**src/rtl/brick_pixel_plotter.sv**
```systemverilog
// -----------------------------------------------------------------------------
// BrickPixelPlotter
//
// Purpose:
//   Takes brick-origin requests from the brick draw sequencer. Requests wait in
//   a 2-entry FIFO. A small IDLE/LOAD/PLOT state machine then walks every pixel
//   of a BRICK_W x BRICK_H brick in row-major order, one pixel per clock. Pixels
//   that land outside the visible raster still take their cycle, but their
//   VGA write enable (plot) is held low.
//
// Ports:
//   clk          system clock, all state updates on the rising edge
//   resetn       synchronous, active-low reset
//   req_valid    request strobe; accepted only while req_ready is high
//   req_x/req_y  10-bit brick origin column / row
//   req_colour   3-bit brick fill colour
//   req_ready    request FIFO has room (fewer than two entries queued)
//   plot         VGA adapter write enable for the current pixel
//   vga_x/vga_y  current pixel column (8 bits) / row (7 bits)
//   vga_colour   current pixel colour
//   busy         engine not idle, or requests still queued
//   done         one-cycle pulse on the final pixel cycle of each brick
// -----------------------------------------------------------------------------
module brick_pixel_plotter #(
    parameter int BRICK_W  = 10,
    parameter int BRICK_H  = 5,
    parameter int SCREEN_W = 160,
    parameter int SCREEN_H = 120
) (
    input  logic       clk,
    input  logic       resetn,
    input  logic       req_valid,
    input  logic [9:0] req_x,
    input  logic [9:0] req_y,
    input  logic [2:0] req_colour,
    output logic       req_ready,
    output logic       plot,
    output logic [7:0] vga_x,
    output logic [6:0] vga_y,
    output logic [2:0] vga_colour,
    output logic       busy,
    output logic       done
);

    typedef enum logic [1:0] {
        IDLE = 2'd0,
        LOAD = 2'd1,
        PLOT = 2'd2
    } state_t;

    localparam logic [9:0]  CX_LAST     = 10'(BRICK_W - 1);
    localparam logic [9:0]  CY_LAST     = 10'(BRICK_H - 1);
    localparam logic [10:0] SCREEN_W_11 = 11'(SCREEN_W);
    localparam logic [10:0] SCREEN_H_11 = 11'(SCREEN_H);

    // Request FIFO storage: {x, y, colour}
    logic [22:0] fifoMem_q [2];
    logic        wrPtr_q;
    logic        rdPtr_q;
    logic [1:0]  count_q;
    logic [1:0]  count_d;

    // Drawing engine state
    state_t      state_q;
    state_t      state_d;
    logic [9:0]  cx_q;
    logic [9:0]  cx_d;
    logic [9:0]  cy_q;
    logic [9:0]  cy_d;
    logic [9:0]  originX_q;
    logic [9:0]  originX_d;
    logic [9:0]  originY_q;
    logic [9:0]  originY_d;
    logic [2:0]  colour_q;
    logic [2:0]  colour_d;

    logic        push;
    logic        pop;
    logic [22:0] fifoHead;
    logic [10:0] sx;
    logic [10:0] sy;
    logic        lastPixel;

    assign req_ready = (count_q < 2'd2);
    assign push      = req_valid && req_ready;
    assign fifoHead  = fifoMem_q[rdPtr_q];

    // Screen coordinates are 11-bit sums so that an origin near 1023 cannot
    // wrap back on screen; the clip test below uses the full width.
    assign sx        = {1'b0, originX_q} + {1'b0, cx_q};
    assign sy        = {1'b0, originY_q} + {1'b0, cy_q};
    assign lastPixel = (cx_q == CX_LAST) && (cy_q == CY_LAST);

    assign busy      = (state_q != IDLE) || (count_q != 2'd0);

    // Occupancy only moves when exactly one of push/pop happens. Because
    // req_ready excludes pushing into a full FIFO, count never exceeds 2.
    always_comb begin
        count_d = count_q;
        if (push && !pop) begin
            count_d = count_q + 2'd1;
        end else if (pop && !push) begin
            count_d = count_q - 2'd1;
        end
    end

    // The FIFO payload needs no reset; occupancy and pointers decide what is valid.
    always_ff @(posedge clk) begin
        if (push) begin
            fifoMem_q[wrPtr_q] <= {req_x, req_y, req_colour};
        end
    end

    always_ff @(posedge clk) begin
        if (!resetn) begin
            wrPtr_q   <= 1'b0;
            rdPtr_q   <= 1'b0;
            count_q   <= 2'd0;
            state_q   <= IDLE;
            cx_q      <= 10'd0;
            cy_q      <= 10'd0;
            originX_q <= 10'd0;
            originY_q <= 10'd0;
            colour_q  <= 3'd0;
        end else begin
            if (push) begin
                wrPtr_q <= ~wrPtr_q;
            end
            if (pop) begin
                rdPtr_q <= ~rdPtr_q;
            end
            count_q   <= count_d;
            state_q   <= state_d;
            cx_q      <= cx_d;
            cy_q      <= cy_d;
            originX_q <= originX_d;
            originY_q <= originY_d;
            colour_q  <= colour_d;
        end
    end

    // Next-state and pixel outputs. LOAD pops the head and latches it on its
    // exiting edge. PLOT scans cx fastest, then cy. The final pixel raises
    // done and returns to IDLE, so two back-to-back bricks always have one
    // IDLE cycle between them.
    always_comb begin
        state_d    = state_q;
        cx_d       = cx_q;
        cy_d       = cy_q;
        originX_d  = originX_q;
        originY_d  = originY_q;
        colour_d   = colour_q;
        pop        = 1'b0;
        plot       = 1'b0;
        done       = 1'b0;
        vga_x      = 8'd0;
        vga_y      = 7'd0;
        vga_colour = 3'd0;

        case (state_q)
            IDLE: begin
                if (count_q != 2'd0) begin
                    state_d = LOAD;
                end
            end

            LOAD: begin
                pop       = 1'b1;
                originX_d = fifoHead[22:13];
                originY_d = fifoHead[12:3];
                colour_d  = fifoHead[2:0];
                cx_d      = 10'd0;
                cy_d      = 10'd0;
                state_d   = PLOT;
            end

            PLOT: begin
                plot       = (sx < SCREEN_W_11) && (sy < SCREEN_H_11);
                vga_x      = sx[7:0];
                vga_y      = sy[6:0];
                vga_colour = colour_q;
                if (lastPixel) begin
                    done    = 1'b1;
                    cx_d    = 10'd0;
                    cy_d    = 10'd0;
                    state_d = IDLE;
                end else if (cx_q == CX_LAST) begin
                    cx_d = 10'd0;
                    cy_d = cy_q + 10'd1;
                end else begin
                    cx_d = cx_q + 10'd1;
                end
            end

            default: begin
                state_d = IDLE;
            end
        endcase
    end

endmodule

```
**config.mk**
```make
export PLATFORM = ihp-sg13g2
export DESIGN_NAME = brick_pixel_plotter
export DESIGN_NICKNAME = d
export VERILOG_FILES = /design/src/rtl/brick_pixel_plotter.sv
export SDC_FILE = /design/constraint.sdc
export NUM_CORES = 1
export LEC_CHECK = 0
export ABC_AREA = 1
export BUFFER_PORTS_ARGS = -buffer_cell sg13g2_buf_2
export CAP_MARGIN = 20
export CELL_PAD_IN_SITES_DETAIL_PLACEMENT = 0
export CELL_PAD_IN_SITES_GLOBAL_PLACEMENT = 2
export CORE_ASPECT_RATIO = 0.75
export CORE_MARGIN = 35
export CORE_UTILIZATION = 35
export DETAILED_ROUTE_END_ITERATION = 10
export PLACE_DENSITY = 0.79
export SYNTH_ARGS = -nofsm -noshare
export SYNTH_HDL_FRONTEND = slang
export SYNTH_SLANG_ARGS = --single-unit
```
**constraint.sdc**
```tcl
create_clock -name clk -period 1.45 [get_ports clk]
set_clock_uncertainty 0.1 [all_clocks]
set_input_delay 0.0725 -clock clk [delete_from_list [all_inputs] [get_ports clk]]
set_output_delay 0.0725 -clock clk [all_outputs]
set_load 0.005 [all_outputs]
```
==> results of run 1 <==
==> metrics by stage <==
stage                     setup TNS [ns]  hold WS (ns)  area (um2)  total power [uW]    util
after floorplan                        0       0.08638        9821              6329       -
after global placement                 0        0.1558       10780              7090  0.4252
after detailed placement        -0.04551        0.1608       10780              7133  0.4252
after CTS                         -1.751     0.0006099       12520              9768  0.4941
after global routing              -2.872       0.02320       12780             10460  0.5043
final                            -0.8853       0.01802       12780              9953  0.5043
==> registers in the layout, summed over array words and instances, names as in the netlist, 2 cells and up <==
signal / flops
fifoMem_q: 46
cx_q: 10
cy_q: 10
originX_q: 10
originY_q: 10
colour_q: 3
count_q: 2
state_q: 2
==> cells in the mapped netlist <==
cell type,n,area (um2)
nand2_1,89,645.9
nor2_1,62,450.0
nand2b_1,15,136.1
nor4_1,4,43.55
tiehi,1,7.258
and3_1,2,25.40
nor3_1,16,145.2
nor2_2,5,54.43
a21o_1,14,177.8
mux2_1,1,18.14
nor4_2,1,21.77
a22oi_1,3,32.55
buf_8,2,47.17
nand4_1,4,43.55
inv_4,3,32.66
nand3_1,18,163.3
a21oi_1,72,653.2
o21ai_1,48,435.5
and2_1,1,9.072
nor2b_1,43,390.1
buf_4,1,14.52
xor2_1,7,101.6
xnor2_1,4,58.06
buf_1,23,166.9
inv_1,77,419.1
nor3_2,4,65.32
inv_2,5,36.29
dfrbpq_1,95,4654
a221oi_1,1,14.52
nand2_2,7,76.20
==> worst max path at each step <==
stage	startpoint	end	slack, ns	depth (start not counted)
2_1_floorplan	cx_q[7]	cy_q[5]	0.08	11
3_3_place_gp	originY_q[0]	plot	0.02	13
3_5_place_dp	originY_q[0]	plot	-0.05	13
4_1_cts	cy_q[0]	plot	-0.34	13
5_1_grt	originY_q[0]	plot	-0.46	13
6_report	originY_q[0]	plot	-0.31	14
==> critical path, cell delays in order, from the launching register on <==
cell and delay [ns]:
dfrbpq_2 0.19, nand2_2 0.06, o21ai_1 0.15, nand2_1 0.09
nand3_1 0.09, nand3_1 0.13, buf_1 0.10, nand2_2 0.04
nor2b_1 0.03, nand2_1 0.05, nor2_2 0.04, nor2_2 0.05
nand3_1 0.10, nor2b_1 0.08, buf_2 0.09
==> final cells by class <==
class / instances / area (um2)
clock inverters: 1 / 5.443
inverters: 85 / 509.8
multi-input cells: 421 / 3921
repair buffers: 199 / 2228
clock buffers: 17 / 749.3
tie cells: 95 / 689.5
fillers: 1531 / 12560
flip-flops and latches: 95 / 4678
==> what timing repair did <==
action,CTS,global route
setup endpoints to repair,16,33
resized for setup,44,62
setup buffers,79,22
pin swaps,20,27
endpoints found under the hold margin,53,0
hold buffers,24,0
==> cell families after synthesis <==
family	Yosys count	share of synthesized area
flops	95	0.5092
simple gates	271	0.2484
xor+xnor	11	0.01747
mux	1	0.001985
buf+inv	111	0.07842
compound gates	138	0.1437
other cells	1	0.0007941
==> routing by layer <==
metal   wire [um]  share of wire  track usage
Metal4        336          0.017            0
Metal2      10680           0.55       0.1198
Metal5          0              0            0
Metal3       8358           0.43      0.07863
==> power groups by stage <==
| stage | combinational [uW] | clock [uW] | sequential [uW] |
|---|---|---|---|
| 6_report | 2490 | 2440 | 5020 |
| 4_1_cts | 2260 | 2480 | 5020 |
| 3_3_place_gp | 2070 | 0 | 5020 |
| 3_5_place_dp | 2090 | 0 | 5040 |
| 5_1_grt | 2800 | 2570 | 5090 |
| 2_1_floorplan | 1380 | 0 | 4940 |
==> flow_summary_export.csv, run 1 <==
group,metric,value,unit
power,p_seq_frac,0.504,
timing,final_max_slew_viol_count,0,
power,cellLeakagePower,0.8568,uW
placed_design,placed_cells_incl_taps,829,
power,ir_drop,15270,uV
floorplan,dieArea,0.05387,mm2
layout,mostFrequentLayoutCells,"tiehi, buf_1, dfrbpq_1",
worst_hold_path,hold_end,"wrPtr_q",
timing,slew_headroom,0.8432,
setup_path,worstPathArrival,1.59,ns
floorplan,die_x,256.6,um
placed_design,place_ws,-0.04551,ns
clocking,cts_tree,"built",
clocking,clk_latency,0.30,ns
power,combinationalPowerShare,0.250,
power,p_sw,2328,uW
setup_path,endpoint_kind,"primary output",
drt,firstDrtPassIters,4,
floorplan,core_area,0.02534,mm2
drt,routed_via_density,5.018,
layout,areaGrowthSynthToFinish,39.84,%
setup_path,reg2reg_depth,15,
setup_path,rr_startpoint,"state_q[1]",
synthesis,seq_area_frac_synth,0.5092,
drt,via_count,4581,
synthesis,syn_inst,628,
layout,fin_nets,940,
worst_hold_path,hold_path_depth,5,
layout,layout_commonest_cell,"tiehi",
worst_hold_path,min_from,"req_valid",
timing,fin_crit,1.759,ns
setup_path,path_max_fanout,3,
floorplan,fp-row-count,36,
synthesis,ys_seq_elements,95,
placed_design,place_congestion,0.4830,
power,netSwitchingFraction,0.2339,
layout,n_antenna_cell,0,
timing,tightest_slew,0.3932,ns
timing,setup_ws,-0.3088,ns
drt,drc_errors,0,
global_route,grt_use_total,0.04864,
clocking,cts_buffers,17,
clocking,htreeDepth,4,
setup_path,worstPathRequired,1.28,ns
run,drv_cap,0,
power,p_per_area,778.8,mW/mm2
worst_hold_path,hold_class,"in2reg",
global_route,grt_pass1_wl,30.92,mm
setup_path,path_class,"reg2out",
floorplan,taps,0,
layout,instances_no_fill,913,
timing,drv_fanout,1,
setup_path,rrSetupSlack,0.04,ns
layout,drive_above_1_share,0.2004,
drt,drt_first_iter_violations,160,
setup_path,regToRegEndpoint,"cy_q[5]",
global_route,grt_pass1_vias,4978,
timing,period_share,1.213,
setup_path,critPathLaunchType,"flop",
timing,rsz0062_at_grt,"true",
synthesis,synth-warning-count,1,
power,internal_power,7625,uW
placed_design,dp_hpwl,15.33,mm
run_status,violations,"fanout limit, setup timing",
timing,hold_viol_final,0,
clocking,path_clk_slew,0.03,ns
global_route,antenna_found_initial,0,
power,power_frac_clock,0.245,
synthesis,synthesis.area,0.009139,mm2
floorplan,num_io_pins,48,
synthesis,ys_types,30,
drt,ant_nets,0,
timing,finalSetupViolations,8,
placed_design,io_buffers,47,
run_status,outcome,"complete, but fails checks",
timing,max_clock_freq,568.6,MHz
clocking,clockRootBuffer,"buf_8",
global_route,grt_overflow_total,0,
clocking,clkSinkCount,95,
drt,wl,19.37,mm
synthesis,synth_area_per_cell,14.55,um2
clocking,cts.path.max_buffers,2,
floorplan,dieHeight,209.9,um
drt,wl_per_cell,21.22,um
floorplan,start_util,0.3606,
global_route,grt_max_degree,17,
Power figures use the tool's default switching activity.
==> run 2, diff against run 1 <==
--- a/config.mk
+++ b/config.mk
@@ -14,6 +14,7 @@
 export CORE_MARGIN = 35
 export CORE_UTILIZATION = 35
 export DETAILED_ROUTE_END_ITERATION = 10
+export HOLD_SLACK_MARGIN = 0.03
 export PLACE_DENSITY = 0.79
 export SYNTH_ARGS = -nofsm -noshare
 export SYNTH_HDL_FRONTEND = slang
==> run 2 against run 1 <==
The flow still finishes with violations (fanout limit, setup timing). Sequential cell count unchanged. Non-clock buffer count increased by 1. Sequential share of layout area about the same. First-iteration DRC count decreased by 1.3%. Utilization increased by 0.064 points. Worst hold slack improved by 0.17 ns. Clock-buffer cell count unchanged. Wire length about the same. Worst setup slack improved by 0.0019 ns. Combinational power about the same. Via count decreased by 0.11%.
==> flow_summary_export.csv, run 2 (synthesized netlist as in run 1, its figures left out) <==
group,metric,value,unit
setup_path,slowest_delay,0.19,ns
worst_hold_path,hold_class,"reg2reg",
clocking,cts_tree,"built",
setup_path,rrSetupSlack,0.04,ns
floorplan,dieHeight,209.9,um
clocking,path_clk_slew,0.03,ns
timing,finalSetupViolations,8,
timing,rsz0062_at_grt,"true",
global_route,grt_pass1_wl,30.94,mm
power,cellLeakagePower,0.8560,uW
timing,fin_crit,1.757,ns
drt,top_layer,"Metal4",
clocking,htreeDepth,4,
floorplan,fp-row-count,36,
run,drv_cap,0,
setup_path,critical_path.most_common_cell,"nand3_1",
layout,drive_above_1_share,0.2002,
placed_design,placed_area,0.01078,mm2
clocking,clk_latency,0.30,ns
drt,routed-wl-metal4,273,um
layout,mostFrequentLayoutCells,"tiehi, buf_1, dfrbpq_1",
drt,drt_first_iter_violations,158,
power,ir_drop,15250,uV
layout,areaGrowthSynthToFinish,40.02,%
setup_path,path_max_fanout,3,
setup_path,path_class,"reg2out",
placed_design,place_ws,-0.04551,ns
timing,slew_headroom,0.8432,
layout,fin_nets,941,
timing,finalSetupTns,-0.8865,ns
floorplan,start_util,0.3606,
drt,wl,19.38,mm
setup_path,critPathSlowestCell,"dfrbpq_2",
drt,metal2_length,10.76,mm
setup_path,worstPathRequired,1.28,ns
floorplan,num_io_pins,48,
floorplan,die_x,256.6,um
layout,fin_area,0.01280,mm2
drt,firstDrtPassIters,4,
placed_design,dp_hpwl,15.33,mm
drt,via_count,4576,
timing,max_clock_freq,569.2,MHz
global_route,antenna_found_initial,0,
layout,largest_reg_flops,46,
timing,final_max_slew_viol_count,0,
clocking,clockRootBuffer,"buf_8",
drt,wl_metal3,8.343,mm
drt,wl_per_cell,21.20,um
setup_path,worstPathArrival,1.58,ns
clocking,cts.path.max_buffers,2,
timing,hold-worst-slack,0.1861,ns
power,p_per_area,778.0,mW/mm2
timing,tightest_slew,0.3932,ns
clocking,clkSinkCount,95,
placed_design,io_buffers,47,
run_status,outcome,"complete, but fails checks",
floorplan,taps,0,
run_status,violations,"fanout limit, setup timing",
timing,drv_fanout,1,
drt,routed_via_density,5.007,
layout,n_antenna_cell,0,
drt,drc_errors,0,
global_route,grt_max_degree,17,
clocking,cts_buffers,17,
setup_path,endpoint_kind,"primary output",
timing,setup_ws,-0.3070,ns
timing,hold_viol_final,0,
floorplan,dieArea,0.05387,mm2
setup_path,critPathLaunchType,"flop",
placed_design,place_congestion,0.4830,
floorplan,core_area,0.02534,mm2
global_route,grt_overflow_total,0,
setup_path,cp_cell_sequence,"nand2_2 > o21ai_1 > nand2_1 > nand3_1 > nand3_1 > buf_1 > nand2_2 > nor2b_1 > nand2_1 > nor2_2 > nor2_2 > nand3_1 > nor2b_1 > buf_2",
global_route,grt_use_total,0.04866,
global_route,grt_pass1_vias,4980,
layout,layout_commonest_cell,"tiehi",
drt,ant_nets,0,
layout,regMostFlops,"fifoMem_q",
timing,period_share,1.212,
-- run 2: changes by cell type in the layout (fill, tap and decap cells not counted) --
cell	change
dlygate4sd3_1	+1
-- run 2: worst paths after layout --
| check | endpoint | from | cells past startpoint |
|---|---|---|---|
| setup / recovery | plot | originY_q[0] | 14 |
| hold / removal | fifoMem_q[0][2] | fifoMem_q[0][2] | 2 |
| setup reg to reg | cy_q[5] | state_q[1] | 15 |
| hold reg to reg | fifoMem_q[0][2] | fifoMem_q[0][2] | 2 |
-- run 2: final cells by class --
cell class | count | area [um2]
Tie cell | 95 | 689.5
Clock inverter | 1 | 5.443
Sequential cell | 95 | 4678
Timing Repair Buffer | 200 | 2244
Inverter | 85 | 509.8
Fill cell | 1530 | 12550
Multi-Input combinational cell | 421 | 3921
Clock buffer | 17 | 749.3
-- run 2: per-stage QoR --
| step | std cells | util | power [uW] |
|---|---|---|---|
| after floorplan | 722 | - | 6329 |
| after global placement | 829 | 0.4252 | 7090 |
| after detailed placement | 829 | 0.4252 | 7133 |
| after CTS | 931 | 0.4947 | 9769 |
| after global routing | 914 | 0.5049 | 10460 |
| final | 914 | 0.5049 | 9956 |
-- run 2: what timing repair did --
item	in CTS	in global routing
pin swaps	20	27
endpoints found under the hold margin	55	0
setup buffers	79	22
gates resized for setup	44	62
setup endpoints to repair	16	33
hold buffers	25	0
-- run 2: power by group --
group / internal, uW / switching [uW] / total, uW
registers: 4720 / 297 / 5020
logic: 1250 / 1250 / 2500
clock network: 1650 / 787 / 2440
total: 7630 / 2330 / 9960
-- run 2: critical path: cells and delay by family, from the launching register on --
kind	cells	cell delay [ns]
flops	1	0.19
simple gates	11	0.76
compound gates	1	0.15
buf+inv	2	0.19
-- run 2: metal layers --
metal | GRT usage | vias up
Metal5 | 0 | -
Metal4 | 0 | 0
Metal3 | 0.07857 | 41
Metal2 | 0.1199 | 1969
Metal1 | - | 2566
==> run 3, diff against run 2 <==
--- a/config.mk
+++ b/config.mk
@@ -19,3 +19,4 @@
 export SYNTH_ARGS = -nofsm -noshare
 export SYNTH_HDL_FRONTEND = slang
 export SYNTH_SLANG_ARGS = --single-unit
+export TNS_END_PERCENT = 10
==> run 3 against run 2 <==
The flow still finishes with violations (fanout limit, setup timing). Register-to-register slack is essentially flat. Die area is the same. Global-route usage decreased by 0.12 points. Sequential power hardly changed. Utilization decreased by 1.9 points.
==> flow_summary_export.csv, run 3 (synthesized netlist as in run 1, its figures left out) <==
group,metric,value,unit
floorplan,taps,0,
timing,drv_fanout,1,
setup_path,path_max_fanout,3,
setup_path,slowest_delay,0.19,ns
timing,slew_headroom,0.8414,
setup_path,path_class,"reg2out",
worst_hold_path,hold_path_depth,2,
layout,drive_above_1_share,0.1814,
setup_path,rr_startpoint,"cx_q[8]",
run_status,violations,"fanout limit, setup timing",
floorplan,start_util,0.3606,
floorplan,dieHeight,209.9,um
timing,max_clock_freq,565.6,MHz
clocking,htreeDepth,4,
drt,wl_per_cell,21.41,um
run_status,outcome,"complete, but fails checks",
worst_hold_path,hold_end,"fifoMem_q[0][2]",
placed_design,place_congestion,0.4830,
floorplan,dieArea,0.05387,mm2
setup_path,critical_path.most_common_cell,"nand3_1",
floorplan,core_area,0.02534,mm2
timing,setup_ws,-0.3182,ns
layout,instances_no_fill,882,
layout,layout_commonest_cell,"tiehi",
layout,num-fill-cells,1559,
setup_path,reg2reg_depth,11,
layout,multi_input_area,0.003876,mm2
timing,fin_crit,1.768,ns
clocking,clk_latency,0.30,ns
clocking,clkSinkCount,95,
drt,ant_nets,0,
clocking,cts_tree,"built",
clocking,cts.path.max_buffers,2,
timing,rsz0062_at_grt,"true",
timing,finalSetupViolations,6,
placed_design,placed_cells_incl_taps,829,
layout,regMostFlops,"fifoMem_q",
drt,routed_via_density,5.049,
clocking,path_clk_slew,0.03,ns
setup_path,worstPathArrival,1.60,ns
placed_design,placed_area,0.01078,mm2
layout,fin_area,0.01231,mm2
clocking,clockRootBuffer,"buf_8",
setup_path,regToRegEndpoint,"cy_q[5]",
global_route,grt_use_total,0.04741,
placed_design,place_ws,-0.04551,ns
run,drv_cap,0,
setup_path,critPathLaunchType,"flop",
drt,drc_errors,0,
floorplan,die_x,256.6,um
layout,n_antenna_cell,0,
setup_path,rrSetupSlack,0.03,ns
layout,fin_nets,909,
global_route,grt_pass1_wl,30.00,mm
setup_path,endpoint_kind,"primary output",
floorplan,fp-row-count,36,
layout,largest_reg_flops,46,
placed_design,dp_hpwl,15.33,mm
layout,mostFrequentLayoutCells,"tiehi, dfrbpq_1, inv_1",
timing,tightest_slew,0.3978,ns
timing,final_max_slew_viol_count,0,
layout,areaGrowthSynthToFinish,34.70,%
worst_hold_path,min_from,"fifoMem_q[0][2]",
drt,firstDrtPassIters,4,
worst_hold_path,hold_class,"reg2reg",
placed_design,io_buffers,47,
setup_path,cp_cell_sequence,"nand2_2 > o21ai_1 > nand2_1 > nand3_1 > nand3_1 > buf_1 > nand2_2 > nor2b_1 > nand2_1 > nor2_2 > nor2_2 > nand3_1 > nor2b_1 > buf_2",
layout,register_area,0.004674,mm2
drt,wl,18.89,mm
timing,hold_viol_final,0,
global_route,antenna_found_initial,0,
setup_path,worstPathRequired,1.28,ns
power,cellLeakagePower,0.8774,uW
power,ir_drop,5861,uV
timing,hold-worst-slack,0.1861,ns
power,p_per_area,792.0,mW/mm2
drt,drt_first_iter_violations,132,
global_route,grt_max_degree,17,
setup_path,critPathSlowestCell,"dfrbpq_2",
global_route,grt_overflow_total,0,
layout,utilization,0.4858,
timing,period_share,1.219,
drt,via_count,4453,
global_route,grt_pass1_vias,4836,
floorplan,num_io_pins,48,
clocking,cts_buffers,17,
## run 3: metal layers
metal	routed length, um	vias up	global-route usage
Metal2	10250	1912	0.1158
Metal3	8247	41	0.07743
Metal1	-	2500	-
Metal5	0	-	0
Metal4	387	0	0
## run 3: what timing repair did
action	CTS	global route
hold buffers	25	0
endpoints found under the hold margin	55	0
setup endpoints to repair	16	30
gates cloned	0	0
pin swaps	11	15
gates resized for setup	33	36
setup buffers	25	5
## run 3: layout make-up
cell class              instances  area share
flip-flops and latches         95      0.3797
repair buffers                168      0.1483
clock inverters                 1   0.0004422
inverters                      85     0.03994
tie cells                      95     0.05601
multi-input cells             421      0.3148
clock buffers                  17     0.06087
## run 3: worst max path at each step
stage	startpoint	slack (ns)	to	cells after the start
finish	originY_q[0]	-0.32	plot	14
detailed placement	originY_q[0]	-0.05	plot	13
global route	originY_q[0]	-0.49	plot	13
floorplan	cx_q[7]	0.08	cy_q[5]	11
global placement	originY_q[0]	0.02	plot	13
CTS	cy_q[0]	-0.34	plot	13
## run 3: power by group
part	switching (uW)	internal (uW)
Combinational	1190	1110
Clock	783	1650
Sequential	296	4720
## run 3: worst max-delay path, delay by kind of cell (launching register included)
kind	cells	cell delay, ns
compound gates	1	0.15
buf+inv	2	0.19
flops	1	0.19
simple gates	11	0.77
## run 3: through the flow
| stage | power, uW | setup TNS [ns] |
|---|---|---|
| CTS | 9744 | -1.789 |
| floorplan | 6329 | 0 |
| global placement | 7090 | 0 |
| finish | 9750 | -0.8588 |
| global route | 10260 | -3.032 |
| detailed placement | 7133 | -0.04551 |
